**src/rtl/clock_divider_pkg.sv**
```systemverilog
// Shared definitions for the clock divider bank.
//   MAX_CHANNELS    : upper bound on the CHANNELS parameter
//   DEFAULT_DIVISOR : divisor every channel comes out of reset with
//   ceil_half()     : number of high cycles for a divisor D (ceil(D/2))
package clock_divider_pkg;

  localparam int MAX_CHANNELS    = 16;
  localparam int DEFAULT_DIVISOR = 3;

  // Divisors are handled as 32-bit quantities here, so WIDTH is limited to 32.
  function automatic logic [31:0] ceil_half(input logic [31:0] d);
    return (d >> 1) + {31'd0, d[0]};
  endfunction

endpackage

```
**src/rtl/clock_divider_channel.sv**
```systemverilog
// One divider channel: counter 0..D-1, shadow (pending) divisor, registered
// square-wave and tick outputs.
//   clock_in, reset : clock, synchronous active-high reset
//   en_i            : run enable; low holds counter at 0 and outputs low
//   restart_i       : phase-align (counter to 0, pending divisor applied)
//   wr_i, wr_div_i  : validated divisor write for this channel
//   pend_o          : a pending divisor is waiting for the next wrap
//   clk_o, tick_o   : divided clock, one-cycle pulse per period
module clock_divider_channel
  import clock_divider_pkg::*;
#(
  parameter int WIDTH       = 23,
  parameter int DEFAULT_DIV = DEFAULT_DIVISOR
) (
  input  logic             clock_in,
  input  logic             reset,
  input  logic             en_i,
  input  logic             restart_i,
  input  logic             wr_i,
  input  logic [WIDTH-1:0] wr_div_i,
  output logic             pend_o,
  output logic             clk_o,
  output logic             tick_o
);

  logic [WIDTH-1:0] cnt_q, cnt_d, div_q, div_d, shd_q, shd_d;
  logic             pend_q, pend_d, clk_q, clk_d, tick_q, tick_d;
  logic             wrap, hold;

  assign wrap = (cnt_q == div_q - WIDTH'(1));
  assign hold = restart_i | ~en_i;

  always_comb begin
    cnt_d  = cnt_q;
    div_d  = div_q;
    shd_d  = shd_q;
    pend_d = pend_q;
    clk_d  = 1'b0;
    tick_d = 1'b0;
    if (hold) begin
      // Parked or restarting: nothing is mid-period, so a new divisor
      // (including one written this very cycle) can take effect at once.
      cnt_d = '0;
      if (wr_i) begin
        div_d  = wr_div_i;
        pend_d = 1'b0;
      end else if (pend_q) begin
        div_d  = shd_q;
        pend_d = 1'b0;
      end
    end else begin
      clk_d  = 32'(cnt_q) < ceil_half(32'(div_q));
      tick_d = wrap;
      if (wrap) begin
        cnt_d = '0;
        if (pend_q) begin
          div_d  = shd_q;
          pend_d = 1'b0;
        end
      end else begin
        cnt_d = cnt_q + WIDTH'(1);
      end
      // A write is only accepted while pend_q is clear, so it cannot collide
      // with the swap above; a write landing on the wrap waits a full period.
      if (wr_i) begin
        shd_d  = wr_div_i;
        pend_d = 1'b1;
      end
    end
  end

  always_ff @(posedge clock_in) begin
    if (reset) begin
      cnt_q  <= '0;
      div_q  <= WIDTH'(DEFAULT_DIV);
      shd_q  <= '0;
      pend_q <= 1'b0;
      clk_q  <= 1'b0;
      tick_q <= 1'b0;
    end else begin
      cnt_q  <= cnt_d;
      div_q  <= div_d;
      shd_q  <= shd_d;
      pend_q <= pend_d;
      clk_q  <= clk_d;
      tick_q <= tick_d;
    end
  end

  assign pend_o = pend_q;
  assign clk_o  = clk_q;
  assign tick_o = tick_q;

endmodule

```
**src/rtl/clock_divider_bank.sv**
```systemverilog
// Bank of CHANNELS independent programmable clock dividers sharing one
// divisor-write port.
//   clock_in, reset          : clock, synchronous active-high reset
//   cfg_valid/cfg_ready      : divisor write handshake
//   cfg_chan, cfg_div        : target channel and new divisor
//   enable                   : per-channel run enable
//   sync_restart             : restart all channels in phase
//   clock_out, tick          : per-channel divided clock and period pulse
//   cfg_err                  : pulse after an accepted but invalid write
module clock_divider_bank
  import clock_divider_pkg::*;
#(
  parameter int  CHANNELS    = 4,
  parameter int  WIDTH       = 23,
  parameter int  DEFAULT_DIV = DEFAULT_DIVISOR,
  localparam int CW          = (CHANNELS > 1) ? $clog2(CHANNELS) : 1
) (
  input  logic                clock_in,
  input  logic                reset,
  input  logic                cfg_valid,
  output logic                cfg_ready,
  input  logic [CW-1:0]       cfg_chan,
  input  logic [WIDTH-1:0]    cfg_div,
  input  logic [CHANNELS-1:0] enable,
  input  logic                sync_restart,
  output logic [CHANNELS-1:0] clock_out,
  output logic [CHANNELS-1:0] tick,
  output logic                cfg_err
);

  if (CHANNELS < 1 || CHANNELS > MAX_CHANNELS) begin : g_bad_channels
    $error("clock_divider_bank: CHANNELS out of range");
  end

  logic [CHANNELS-1:0] hit, pend, wr;
  logic                accept, bad, cfg_err_q;

  // hit is one-hot on an in-range address and all zero otherwise, so it
  // doubles as the range check without indexing past the channel vector.
  for (genvar i = 0; i < CHANNELS; i++) begin : g_hit
    assign hit[i] = (cfg_chan == CW'(i));
  end

  assign cfg_ready = ~|(hit & pend);
  assign accept    = cfg_valid & cfg_ready;
  assign bad       = (cfg_div == '0) | ~|hit;
  assign wr        = {CHANNELS{accept & ~bad}} & hit;

  always_ff @(posedge clock_in) begin
    if (reset) cfg_err_q <= 1'b0;
    else       cfg_err_q <= accept & bad;
  end
  assign cfg_err = cfg_err_q;

  for (genvar i = 0; i < CHANNELS; i++) begin : g_ch
    clock_divider_channel #(
      .WIDTH      (WIDTH),
      .DEFAULT_DIV(DEFAULT_DIV)
    ) u_ch (
      .clock_in (clock_in),
      .reset    (reset),
      .en_i     (enable[i]),
      .restart_i(sync_restart),
      .wr_i     (wr[i]),
      .wr_div_i (cfg_div),
      .pend_o   (pend[i]),
      .clk_o    (clock_out[i]),
      .tick_o   (tick[i])
    );
  end

endmodule

```
**config.mk**
```make
export PLATFORM = ihp-sg13g2
export DESIGN_NAME = clock_divider_bank
export DESIGN_NICKNAME = d
export VERILOG_FILES = /design/src/rtl/clock_divider_pkg.sv /design/src/rtl/clock_divider_channel.sv /design/src/rtl/clock_divider_bank.sv
export SDC_FILE = /design/constraint.sdc
export NUM_CORES = 1
export LEC_CHECK = 0
export BUFFER_PORTS_ARGS = -buffer_cell sg13g2_buf_2
export CORE_ASPECT_RATIO = 1.1
export CORE_MARGIN = 20
export CORE_UTILIZATION = 45
export CTS_CLUSTER_DIAMETER = 30
export DETAILED_ROUTE_END_ITERATION = 7
export PLACE_DENSITY = 0.65
export SETUP_SLACK_MARGIN = 0.3
export SLEW_MARGIN = 20
export SYNTH_ARGS = -nofsm -noshare
export SYNTH_HDL_FRONTEND = slang
export SYNTH_SLANG_ARGS = --single-unit
```
**constraint.sdc**
```tcl
create_clock -name clock_in -period 3.84 [get_ports clock_in]
set_clock_uncertainty 0.15 [all_clocks]
set_input_delay 1.152 -clock clock_in [delete_from_list [all_inputs] [get_ports clock_in]]
set_output_delay 1.152 -clock clock_in [all_outputs]
set_load 0.01 [all_outputs]
```
==> results of run 1 <==
## power by group through the flow
stage               combinational, mW  sequential [mW]  clock, mW
finish                          0.561             4.21       6.04
global route                    0.620             4.21       6.23
CTS                             0.552             4.21       6.06
detailed placement              0.549             4.23          0
global placement                0.537             4.23          0
floorplan                       0.475             4.19          0
## routing by layer
layer | share of wire, % | wire length (microns)
Metal5 | 0.27 | 221
Metal2 | 51 | 41740
Metal3 | 45 | 36970
Metal4 | 4.0 | 3280
## path summary, 6_finish.rpt
check | slack, ps | from | cells after the start | end
worst min-delay path | 150 | g_ch[1].u_ch.shd_q[8]$_SDFFE_PP0P_ | 2 | g_ch[1].u_ch.shd_q[8]$_SDFFE_PP0P_
worst min register to register | 150 | g_ch[1].u_ch.shd_q[8]$_SDFFE_PP0P_ | 2 | g_ch[1].u_ch.shd_q[8]$_SDFFE_PP0P_
worst max-delay path | 840 | cfg_chan[0] | 4 | cfg_ready
worst max register to register | 1000 | g_ch[3].u_ch.div_q[1]$_SDFFE_PP1P_ | 11 | g_ch[3].u_ch.div_q[8]$_SDFFE_PP0P_
## cell type report
cell class,instances,area [sq um]
fill,4949,40760
multi-input combinational,2092,21170
sequential,289,14160
clock buffer,123,5383
tie,289,2097
timing repair buffer,276,2081
inverter,136,740.3
clock inverter,47,319.3
## cell families after synthesis
kind of cell / after synthesis
and+or+nand+nor: 1298
AOI/OAI and AO/OA: 559
buffers and inverters: 545
DFF: 289
xor gates and xnor gates: 172
muxes: 63
other: 1
## metrics by stage
| step | util (%) | cell area [sq um] | hold WS, ps |
|---|---|---|---|
| CTS | 52.99 | 45950 | 145.0 |
| global route | 52.99 | 45950 | 158.4 |
| finish | 52.99 | 45950 | 146.5 |
| detailed placement | 46.42 | 40250 | 142.3 |
| global placement | 46.42 | 40250 | 137.3 |
| floorplan | - | 41900 | 126.8 |
## sequential cells by signal, summed over array words and instances, names as in the netlist
name	cells
g_ch.u_ch.cnt_q	92
g_ch.u_ch.div_q	92
g_ch.u_ch.shd_q	92
g_ch.u_ch.pend_o	4
g_ch.u_ch.tick_o	4
g_ch.u_ch.clk_o	4
cfg_err	1
## Yosys cell counts
master and count:
nand4_1 66, tiehi 1, buf_16 4, mux2_1 62, or3_1 3, nor2b_1 55, and4_2 1, inv_1 136
and4_1 37, buf_4 29, nand2_1 333, a21oi_1 209, a221oi_1 109, and2_1 124, nand2b_1 50, o21ai_1 155
and3_1 16, nor3_2 4, xor2_1 61, or4_1 15, nor2_1 228, buf_8 14, nand3b_1 17, buf_2 95
dfrbpq_1 289, nor2_2 23, nor3_1 147, a21o_1 25, xnor2_1 111, nand3_1 88, mux4_1 1, nor4_1 45
or2_1 30, nand2b_2 1, a22oi_1 61, nor4_2 15, buf_1 267
## worst max-delay path, cell delays in order
cell,delay [ps]
buf_2,80
mux4_1,240
inv_1,100
buf_2,110
==> flow_metrics.tcl, run 1 <==
set metrics [dict create \
    synth_comb_area_leader "simple AND/OR/NAND/NOR gates" \
    clockBufferDepth 3 \
    grt_pass1_vias 19730 \
    numCtsBuffers 104 \
    syn_area_per_cell_sq_um 13.60 \
    grt_overflow_total 0 \
    yosysSeqAreaShare_pct 35.57 \
    yosysWarnings 1 \
    synth_compound_area_share_pct 14.73 \
    grt_pass1_wl_mm 129.6 \
    setup_viol 0 \
    drt-total-wl_mm 82.22 \
    dp_cells 3082 \
    layout_commonest_cell "nand2_1" \
    drv_cap 0 \
    power_frac_comb_pct 5.2 \
    syn-instance-count 2927 \
    globalRouteTotalUtil_pct 9.384 \
    synth-seq-cells 289 \
    ys_types 37 \
    netlist_top_cells_area "dfrbpq_1 36%, nand2_1 6.1%, buf_1 4.9%, a21oi_1 4.8%, nor2_1 4.2%" \
    synthSimpleGateAreaFrac_pct 29.26 \
    synth_xor_area_share_pct 6.272 \
    syn2layout_area_growth_pct 15.43 \
    grt_use_metal3_pct 15.24 \
    io_buffer_count 42 \
    drc 0 \
    final_cells 3252 \
    cts-htree-levels 4 \
    ios 43 \
    drive_gt1_share_pct 7.288 \
    switchingPower_mw 1.930 \
    p_leak_nw 2800 \
    grt_max_degree 17 \
    antenna_found_initial 0 \
    ant_nets 0 \
    die_x_microns 323.6 \
    p_per_area_mw_per_mm2 235.2 \
    ir_drop_v 0.005430 \
    viasPerCell 6.228 \
    wl_per_cell_microns 25.28 \
    initial_utilization_pct 45.91 \
    min_path_type "register to register" \
    max_freq_mhz 333.8 \
    crit_arrival_ps 1690 \
    netlist_area_sq_mm 0.03981 \
    rsz0062_at_grt "false" \
    mostFrequentLayoutCells "333 x nand2_1, 289 x dfrbpq_1, 289 x tiehi" \
    taps 0 \
    synthMuxAreaShare_pct 2.922 \
    drv_fanout 1 \
    cp-start-kind "primary input" \
    cts_sinks 289 \
    metal4_usage_pct 0.2058 \
    clock_latency_ps 330 \
    clk_pin_slew_worst_paths_ps 20 \
    place_worst_setup_slack_ps 635.0 \
    crit_type "primary input to output pin" \
    maxSlewHeadroom_pct 80.27 \
    n_antenna_cell 0 \
    vias 20250 \
    hold_buffers 0 \
    pwr-share-seq_pct 38.9 \
    num_rows 81 \
    cts_root_buf "buf_16" \
    cts_tree "built" \
    final_nets 3221 \
    hpwl_mm 63.37 \
    cp.required_ps 2540 \
    worstSetupEndpointType "output pin" \
    worst_pin_slew_ps 494.8 \
    setup_tns_ps 0 \
    outcome "finished with violations" \
    core_area_sq_mm 0.08671 \
    worst_slack_ps 844.6 \
    min_period_ps 2995 \
    crit_fanout 4 \
    postCtsSetupRepairBufs 0 \
    yosys.area.top_type_share_pct 35.57 \
    top_usage_layer "Metal2" \
    drtIter0Drc 1147 \
    die_h_microns 352.0 \
    fp.dieArea_sq_mm 0.1139 \
    switching_share_pct 17.86 \
    cts-resized-gates 0 \
    p_int_mw 8.874 \
    violations "max-fanout violations" \
    period_share_pct 78.01 \
    synth_area_leader_cell "dfrbpq_1" \
    hold_viol_final 0 \
    gr-usage-metal2_pct 22.70 \
    slew_violations 0 \
    pwr-share-clk_pct 55.9 \
    gp_congestion 0.5101 \
    power.total_mw 10.81 \
    first_pass_iters 5 \
]
Power figures use the tool's default switching activity.
==> run 2: changes to the inputs <==
==> constraint.sdc (replaced) <==
create_clock -name clock_in -period 2.9 [get_ports clock_in]
set_clock_uncertainty 0.15 [all_clocks]
set_input_delay 0.87 -clock clock_in [delete_from_list [all_inputs] [get_ports clock_in]]
set_output_delay 0.87 -clock clock_in [all_outputs]
set_load 0.01 [all_outputs]
==> flow_metrics.tcl, run 2 (synthesized netlist as in run 1, its figures left out) <==
set metrics [dict create \
    viasPerCell 6.212 \
    rsz0062_at_grt "true" \
    p_leak_nw 2786 \
    numCtsBuffers 109 \
    multi_input_area_sq_mm 0.02123 \
    setup_viol 0 \
    grt_pass1_wl_mm 130.9 \
    crit_arrival_ps 2580 \
    p_per_area_mw_per_mm2 313.6 \
    drtIter0Drc 1189 \
    clk_pin_slew_worst_paths_ps 20 \
    globalRouteTotalUtil_pct 9.509 \
    fillers 4887 \
    period_share_pct 87.25 \
    mostFrequentLayoutCells "333 x nand2_1, 289 x dfrbpq_1, 289 x tiehi" \
    violations "max-fanout violations" \
    min_from "g_ch[1].u_ch.shd_q[16]$_SDFFE_PP0P_" \
    io_buffer_count 42 \
    initial_utilization_pct 45.91 \
    core_area_sq_mm 0.08671 \
    ir_drop_v 0.004412 \
    cp.required_ps 2950 \
    fp.dieArea_sq_mm 0.1139 \
    drive_gt1_share_pct 8.065 \
    clock_latency_ps 330 \
    min_period_ps 2530 \
    die_x_microns 323.6 \
    reg2reg_setup_slack_ps 450 \
    first_pass_iters 7 \
    hold_viol_final 0 \
    critPathBufInv 4 \
    min_path_type "register to register" \
    cts_sinks 289 \
    crit_fanout 8 \
    r2r_end "g_ch[0].u_ch.div_q[19]$_SDFFE_PP0P_" \
    layout_commonest_cell "nand2_1" \
    largestRegisters "g_ch.u_ch.cnt_q: 92 flops, g_ch.u_ch.div_q: 92 flops, g_ch.u_ch.shd_q: 92 flops" \
    cts_root_buf "buf_16" \
    slew_violations 0 \
    holdWs_ps 146.0 \
    r2r-start "g_ch[0].u_ch.div_q[0]$_SDFFE_PP1P_" \
    cts-htree-levels 4 \
    metal4_wirelength_mm 3.559 \
    clockBufferDepth 3 \
    vias 20410 \
    ff2ff_path_depth 10 \
    wl_metal3_mm 37.51 \
    power.total_mw 14.58 \
    n_antenna_cell 0 \
    maxSlewHeadroom_pct 83.50 \
    antenna_found_initial 0 \
    min_path_cells 2 \
    grt_overflow_total 0 \
    metal2Wirelength_mm 42.08 \
    max_freq_mhz 395.2 \
    hold_buffers 0 \
    slowest_stage "nor4_2" \
    worstPathCellList "buf_2, nor4_2, nand4_1, o21ai_1, buf_1, nor3_1, and2_1, a221oi_1, buf_8, buf_1, and2_1, o21ai_1" \
    wl_per_cell_microns 25.31 \
    die_h_microns 352.0 \
    ios 43 \
    worstSetupEndpointType "register" \
    slowest_delay_ps 250 \
    outcome "finished with violations" \
    taps 0 \
    grt_max_degree 17 \
    regArea_sq_mm 0.01416 \
    worst_pin_slew_ps 413.8 \
    drv_fanout 1 \
    crit_type "primary input to register" \
    num_rows 81 \
    drt-total-wl_mm 83.16 \
    gp_congestion 0.4995 \
    hpwl_mm 63.48 \
    grt_pass1_vias 19900 \
    drv_cap 0 \
    highest_layer "Metal5" \
    hold_end "g_ch[1].u_ch.shd_q[16]$_SDFFE_PP0P_" \
    ant_nets 0 \
    fin_util_pct 53.63 \
    drc 0 \
    cts_tree "built" \
    critPathTopFamily "simple AND/OR/NAND/NOR gates" \
    cp-start-kind "primary input" \
    syn2layout_area_growth_pct 16.81 \
    final_nets 3249 \
]
## run 2: cell count changes in the layout (fill, tap and decap cells not counted), moves of 5 or more
cell    delta
buf_1      +7
buf_2      +9
buf_8     +16
inv_1      +6
inv_2      -7
nor4_1     -5
nor4_2     +5
## run 2: area by class of cell
| class | count | share of cell area [%] |
|---|---|---|
| multi-input cells | 2092 | 45.65 |
| flip-flops and latches | 289 | 30.44 |
| clock buffers | 132 | 11.99 |
| repair buffers | 299 | 5.096 |
| tie cells | 289 | 4.510 |
| inverters | 136 | 1.592 |
| clock inverters | 49 | 0.7179 |
## run 2: routing by layer
metal   GRT usage [%]  vias up
Metal1              -    10550
Metal2          23.04     9243
Metal3          15.48      614
Metal4         0.2432        2
Metal5              0        -
## run 2: through the flow
| step | setup WS [ps] | TNS, ps | cell area [sq um] | cells |
|---|---|---|---|---|
| CTS | 318.8 | 0 | 46390 | 3278 |
| global placement | -55.81 | -1569 | 40470 | 3097 |
| finish | 369.9 | 0 | 46500 | 3286 |
| floorplan | 364.2 | 0 | 41900 | 3215 |
| detailed placement | -92.79 | -3154 | 40470 | 3097 |
| global route | 250.2 | 0 | 46500 | 3286 |
## run 2: how the worst max path moves through the flow
stage | from | to | slack [ps] | depth (start not counted)
2_1_floorplan | cfg_div[11] | g_ch[0].u_ch.div_q[10]$_SDFFE_PP0P_ | 360 | 14
6_report | cfg_div[11] | g_ch[2].u_ch.div_q[0]$_SDFFE_PP1P_ | 370 | 12
5_1_grt | cfg_div[11] | g_ch[0].u_ch.div_q[19]$_SDFFE_PP0P_ | 250 | 11
4_1_cts | g_ch[0].u_ch.div_q[0]$_SDFFE_PP1P_ | g_ch[0].u_ch.div_q[19]$_SDFFE_PP0P_ | 320 | 10
3_3_place_gp | cfg_div[11] | g_ch[2].u_ch.div_q[0]$_SDFFE_PP1P_ | -60 | 11
3_5_place_dp | cfg_div[11] | g_ch[0].u_ch.div_q[19]$_SDFFE_PP0P_ | -90 | 11
## run 2: report_power, final
group	switching [mW]	internal [mW]	total (mW)
clock	2.08	6.18	8.26
combinational	0.473	0.280	0.753
sequential	0.0685	5.50	5.57
## run 2: timing repair
| action | 4_1_cts | 5_1_grt |
|---|---|---|
| resized for setup | 4 | 6 |
| setup buffers | 0 | 8 |
| setup endpoints to repair | 23 | 65 |
| pin swaps | 0 | 4 |
| hold endpoints to repair | 0 | 0 |
## run 2: worst min-delay path, cell delays in order (launching register included)
cell and delay (ps):
dfrbpq_1 170, nand2_1 30, a21oi_1 50
==> run 3: changes to the inputs <==
--- a/config.mk
+++ b/config.mk
@@ -5,7 +5,7 @@
 export SDC_FILE = /design/constraint.sdc
 export NUM_CORES = 1
 export LEC_CHECK = 0
-export BUFFER_PORTS_ARGS = -buffer_cell sg13g2_buf_2
+export BUFFER_PORTS_ARGS = -buffer_cell sg13g2_buf_1
 export CORE_ASPECT_RATIO = 1.1
 export CORE_MARGIN = 20
 export CORE_UTILIZATION = 45
@@ -13,7 +13,9 @@
 export DETAILED_ROUTE_END_ITERATION = 7
 export PLACE_DENSITY = 0.65
 export SETUP_SLACK_MARGIN = 0.3
+export SKIP_LAST_GASP = 1
 export SLEW_MARGIN = 20
 export SYNTH_ARGS = -nofsm -noshare
 export SYNTH_HDL_FRONTEND = slang
+export SYNTH_HIERARCHICAL = 1
 export SYNTH_SLANG_ARGS = --single-unit
==> flow_metrics.tcl, run 3 <==
set metrics [dict create \
    synth_ff_type "dfrbpq_1" \
    synth_compound_area_share_pct 13.22 \
    slowest_stage "mux4_1" \
    r2r-start "g_ch[2].u_ch/div_q[4]$_SDFFE_PP0P_" \
    gp_congestion 0.5247 \
    drv_cap 0 \
    outcome "finished with violations" \
    synthSimpleGateAreaFrac_pct 35.04 \
    num_rows 83 \
    drtIter0Drc 1397 \
    synth-seq-cells 289 \
    io_buffer_count 42 \
    syn2layout_area_growth_pct 16.79 \
    slew_violations 0 \
    yosys.area.top_type_share_pct 33.86 \
    min_from "g_ch[0].u_ch/cnt_q[0]$_SDFF_PP0_" \
    synthMuxAreaShare_pct 2.521 \
    r2r_end "g_ch[2].u_ch/div_q[11]$_SDFFE_PP0P_" \
    hold_end "g_ch[0].u_ch/cnt_q[0]$_SDFF_PP0_" \
    setup_tns_ps 0 \
    maxSlewHeadroom_pct 84.75 \
    hpwl_mm 62.84 \
    min_path_type "register to register" \
    rsz0062_at_grt "false" \
    ys_top_cells_by_count "289 x dfrbpq_1, 284 x nand2_1, 252 x buf_1, 192 x a21oi_1, 192 x nor2_1" \
    ios 43 \
    clockBufferDepth 3 \
    holdWs_ps 117.0 \
    numCtsBuffers 103 \
    syn_area_per_cell_sq_um 14.47 \
    antenna_found_initial 0 \
    layout_commonest_cell "buf_1" \
    cp-start-kind "primary input" \
    grt_overflow_total 0 \
    cts_root_buf "buf_16" \
    crit_type "primary input to output pin" \
    largestRegisters "g_ch.u_ch/cnt_q: 92 flops, g_ch.u_ch/div_q: 92 flops, g_ch.u_ch/shd_q: 92 flops" \
    synth_xor_area_share_pct 5.276 \
    ant_nets 0 \
    worstSetupEndpointType "output pin" \
    synth_comb_area_leader "simple AND/OR/NAND/NOR gates" \
    ff2ff_path_depth 10 \
    hold_buffers 0 \
    worst_pin_slew_ps 382.4 \
    taps 0 \
    min_period_ps 2472 \
    grt_pass1_wl_mm 133.3 \
    p_leak_nw 2922 \
    die_h_microns 359.7 \
    core_area_sq_mm 0.09111 \
    globalRouteTotalUtil_pct 9.091 \
    ir_drop_v 0.006728 \
    crit_arrival_ps 1450 \
    fp.dieArea_sq_mm 0.1189 \
    hold_viol_final 0 \
    netlist_top_cells_area "dfrbpq_1 34%, nor3_2 6.4%, a221oi_1 5.0%, nand2_1 4.9%, buf_1 4.4%" \
    clock_latency_ps 330 \
    p_per_area_mw_per_mm2 295.5 \
    wl_per_cell_microns 24.63 \
    synth_area_leader_cell "dfrbpq_1" \
    first_pass_iters 5 \
    drv_fanout 1 \
    final_nets 3348 \
    syn-instance-count 2889 \
    vias 21160 \
    drc 0 \
    period_share_pct 85.26 \
    cp.required_ps 1880 \
    yosysWarnings 7 \
    max_freq_mhz 404.5 \
    mostFrequentLayoutCells "342 x buf_1, 289 x dfrbpq_1, 289 x tiehi" \
    viasPerCell 6.270 \
    worstPathCellList "buf_1, mux4_1, inv_1, buf_1" \
    clk_pin_slew_worst_paths_ps 20 \
    drt-total-wl_mm 83.10 \
    netlist_area_sq_mm 0.04182 \
    yosysSeqAreaShare_pct 33.86 \
    reg2reg_setup_slack_ps 460 \
    ys_types 36 \
    cts_sinks 289 \
    critPathTopFamily "buffers and inverters" \
    yosysMostFrequentCell "dfrbpq_1" \
    path_common_cell "buf_1" \
    cts_tree "built" \
    initial_utilization_pct 45.90 \
    slowest_delay_ps 280 \
    grt_pass1_vias 20700 \
    n_antenna_cell 0 \
    die_x_microns 330.7 \
    violations "max-fanout violations" \
    min_path_cells 1 \
    drive_gt1_share_pct 10.70 \
    crit_fanout 4 \
    grt_max_degree 17 \
    cts-htree-levels 4 \
    setup_viol 0 \
    critPathBufInv 3 \
]
==> run 3: changes by cell type after synthesis, sizes merged, moves of 25 or more <==
cell	delta
nor2	-59
buf	-77
and3	+85
nor2b	+45
o21ai	-67
and2	-55
a221oi	+35
nand2	-49
a22oi	-25
nor3	+83
nand2b	+41
==> run 3: what timing repair did <==
action,in CTS,in global routing
setup buffers,1,18
resized for setup,0,4
endpoints found under the setup margin,8,139
pin swaps,1,13
==> run 3: cells by family (layout without fill, tap and decap cells) <==
logic type	count (synthesis)	count (layout)
AND/OR/NAND/NOR	1430	1430
AO/OA/AOI/OAI	500	500
buffers and inverters	456	657
flip-flops	289	289
XOR/XNOR	152	152
multiplexers	57	57
other	5	289
==> run 3: through the flow <==
step / power (mW) / cell area (sq um) / cells / util, % / worst slack [ps]
6_report: 14.43 / 48840 / 3374 / 53.60 / 427.6
5_1_grt: 14.79 / 48840 / 3374 / 53.60 / 276.0
4_1_cts: 14.46 / 48640 / 3356 / 53.39 / 307.5
3_5_place_dp: 6.515 / 42990 / 3191 / 47.19 / 214.7
3_3_place_gp: 6.488 / 42990 / 3191 / 47.19 / 243.3
2_1_floorplan: 6.309 / 43880 / 3173 / - / 544.5
==> run 3: layer usage <==
metal,routed length (microns),track usage [%],part of all wire [%],vias to the layer above
Metal1,-,-,-,11010
Metal2,43880,22.68,53,9604
Metal3,36450,14.33,44,543
Metal4,2687,0.1323,3.2,4
Metal5,86,0.03186,0.10,-
==> run 3: power by group <==
group	internal, mW	switching [mW]
combinational	0.346	0.556
sequential	5.52	0.0831
clock	5.95	1.97
==> run 3: worst max path at each step <==
stage                                        from                                  end  cells after the start
3_3_place_gp                         sync_restart        g_ch[2].u_ch/clk_o$_SDFF_PP0_                      8
5_1_grt        g_ch[2].u_ch/div_q[4]$_SDFFE_PP0P_  g_ch[2].u_ch/div_q[21]$_SDFFE_PP0P_                      9
3_5_place_dp                          cfg_div[14]  g_ch[2].u_ch/div_q[20]$_SDFFE_PP0P_                     11
4_1_cts        g_ch[0].u_ch/div_q[3]$_SDFFE_PP0P_     g_ch[0].u_ch/cnt_q[1]$_SDFF_PP0_                      9
6_report                              cfg_chan[1]                            cfg_ready                      4
2_1_floorplan                         cfg_chan[1]  g_ch[3].u_ch/div_q[10]$_SDFFE_PP0P_                     10
==> run 3: cell type report <==
class                      count  area [sq um]
clock buffer                 123          5383
clock inverter                41         254.0
fill                        5132         42270
inverter                     124         675.0
multi-input combinational   2139         23460
sequential                   289         14160
tie                          289          2097
timing repair buffer         369          2809
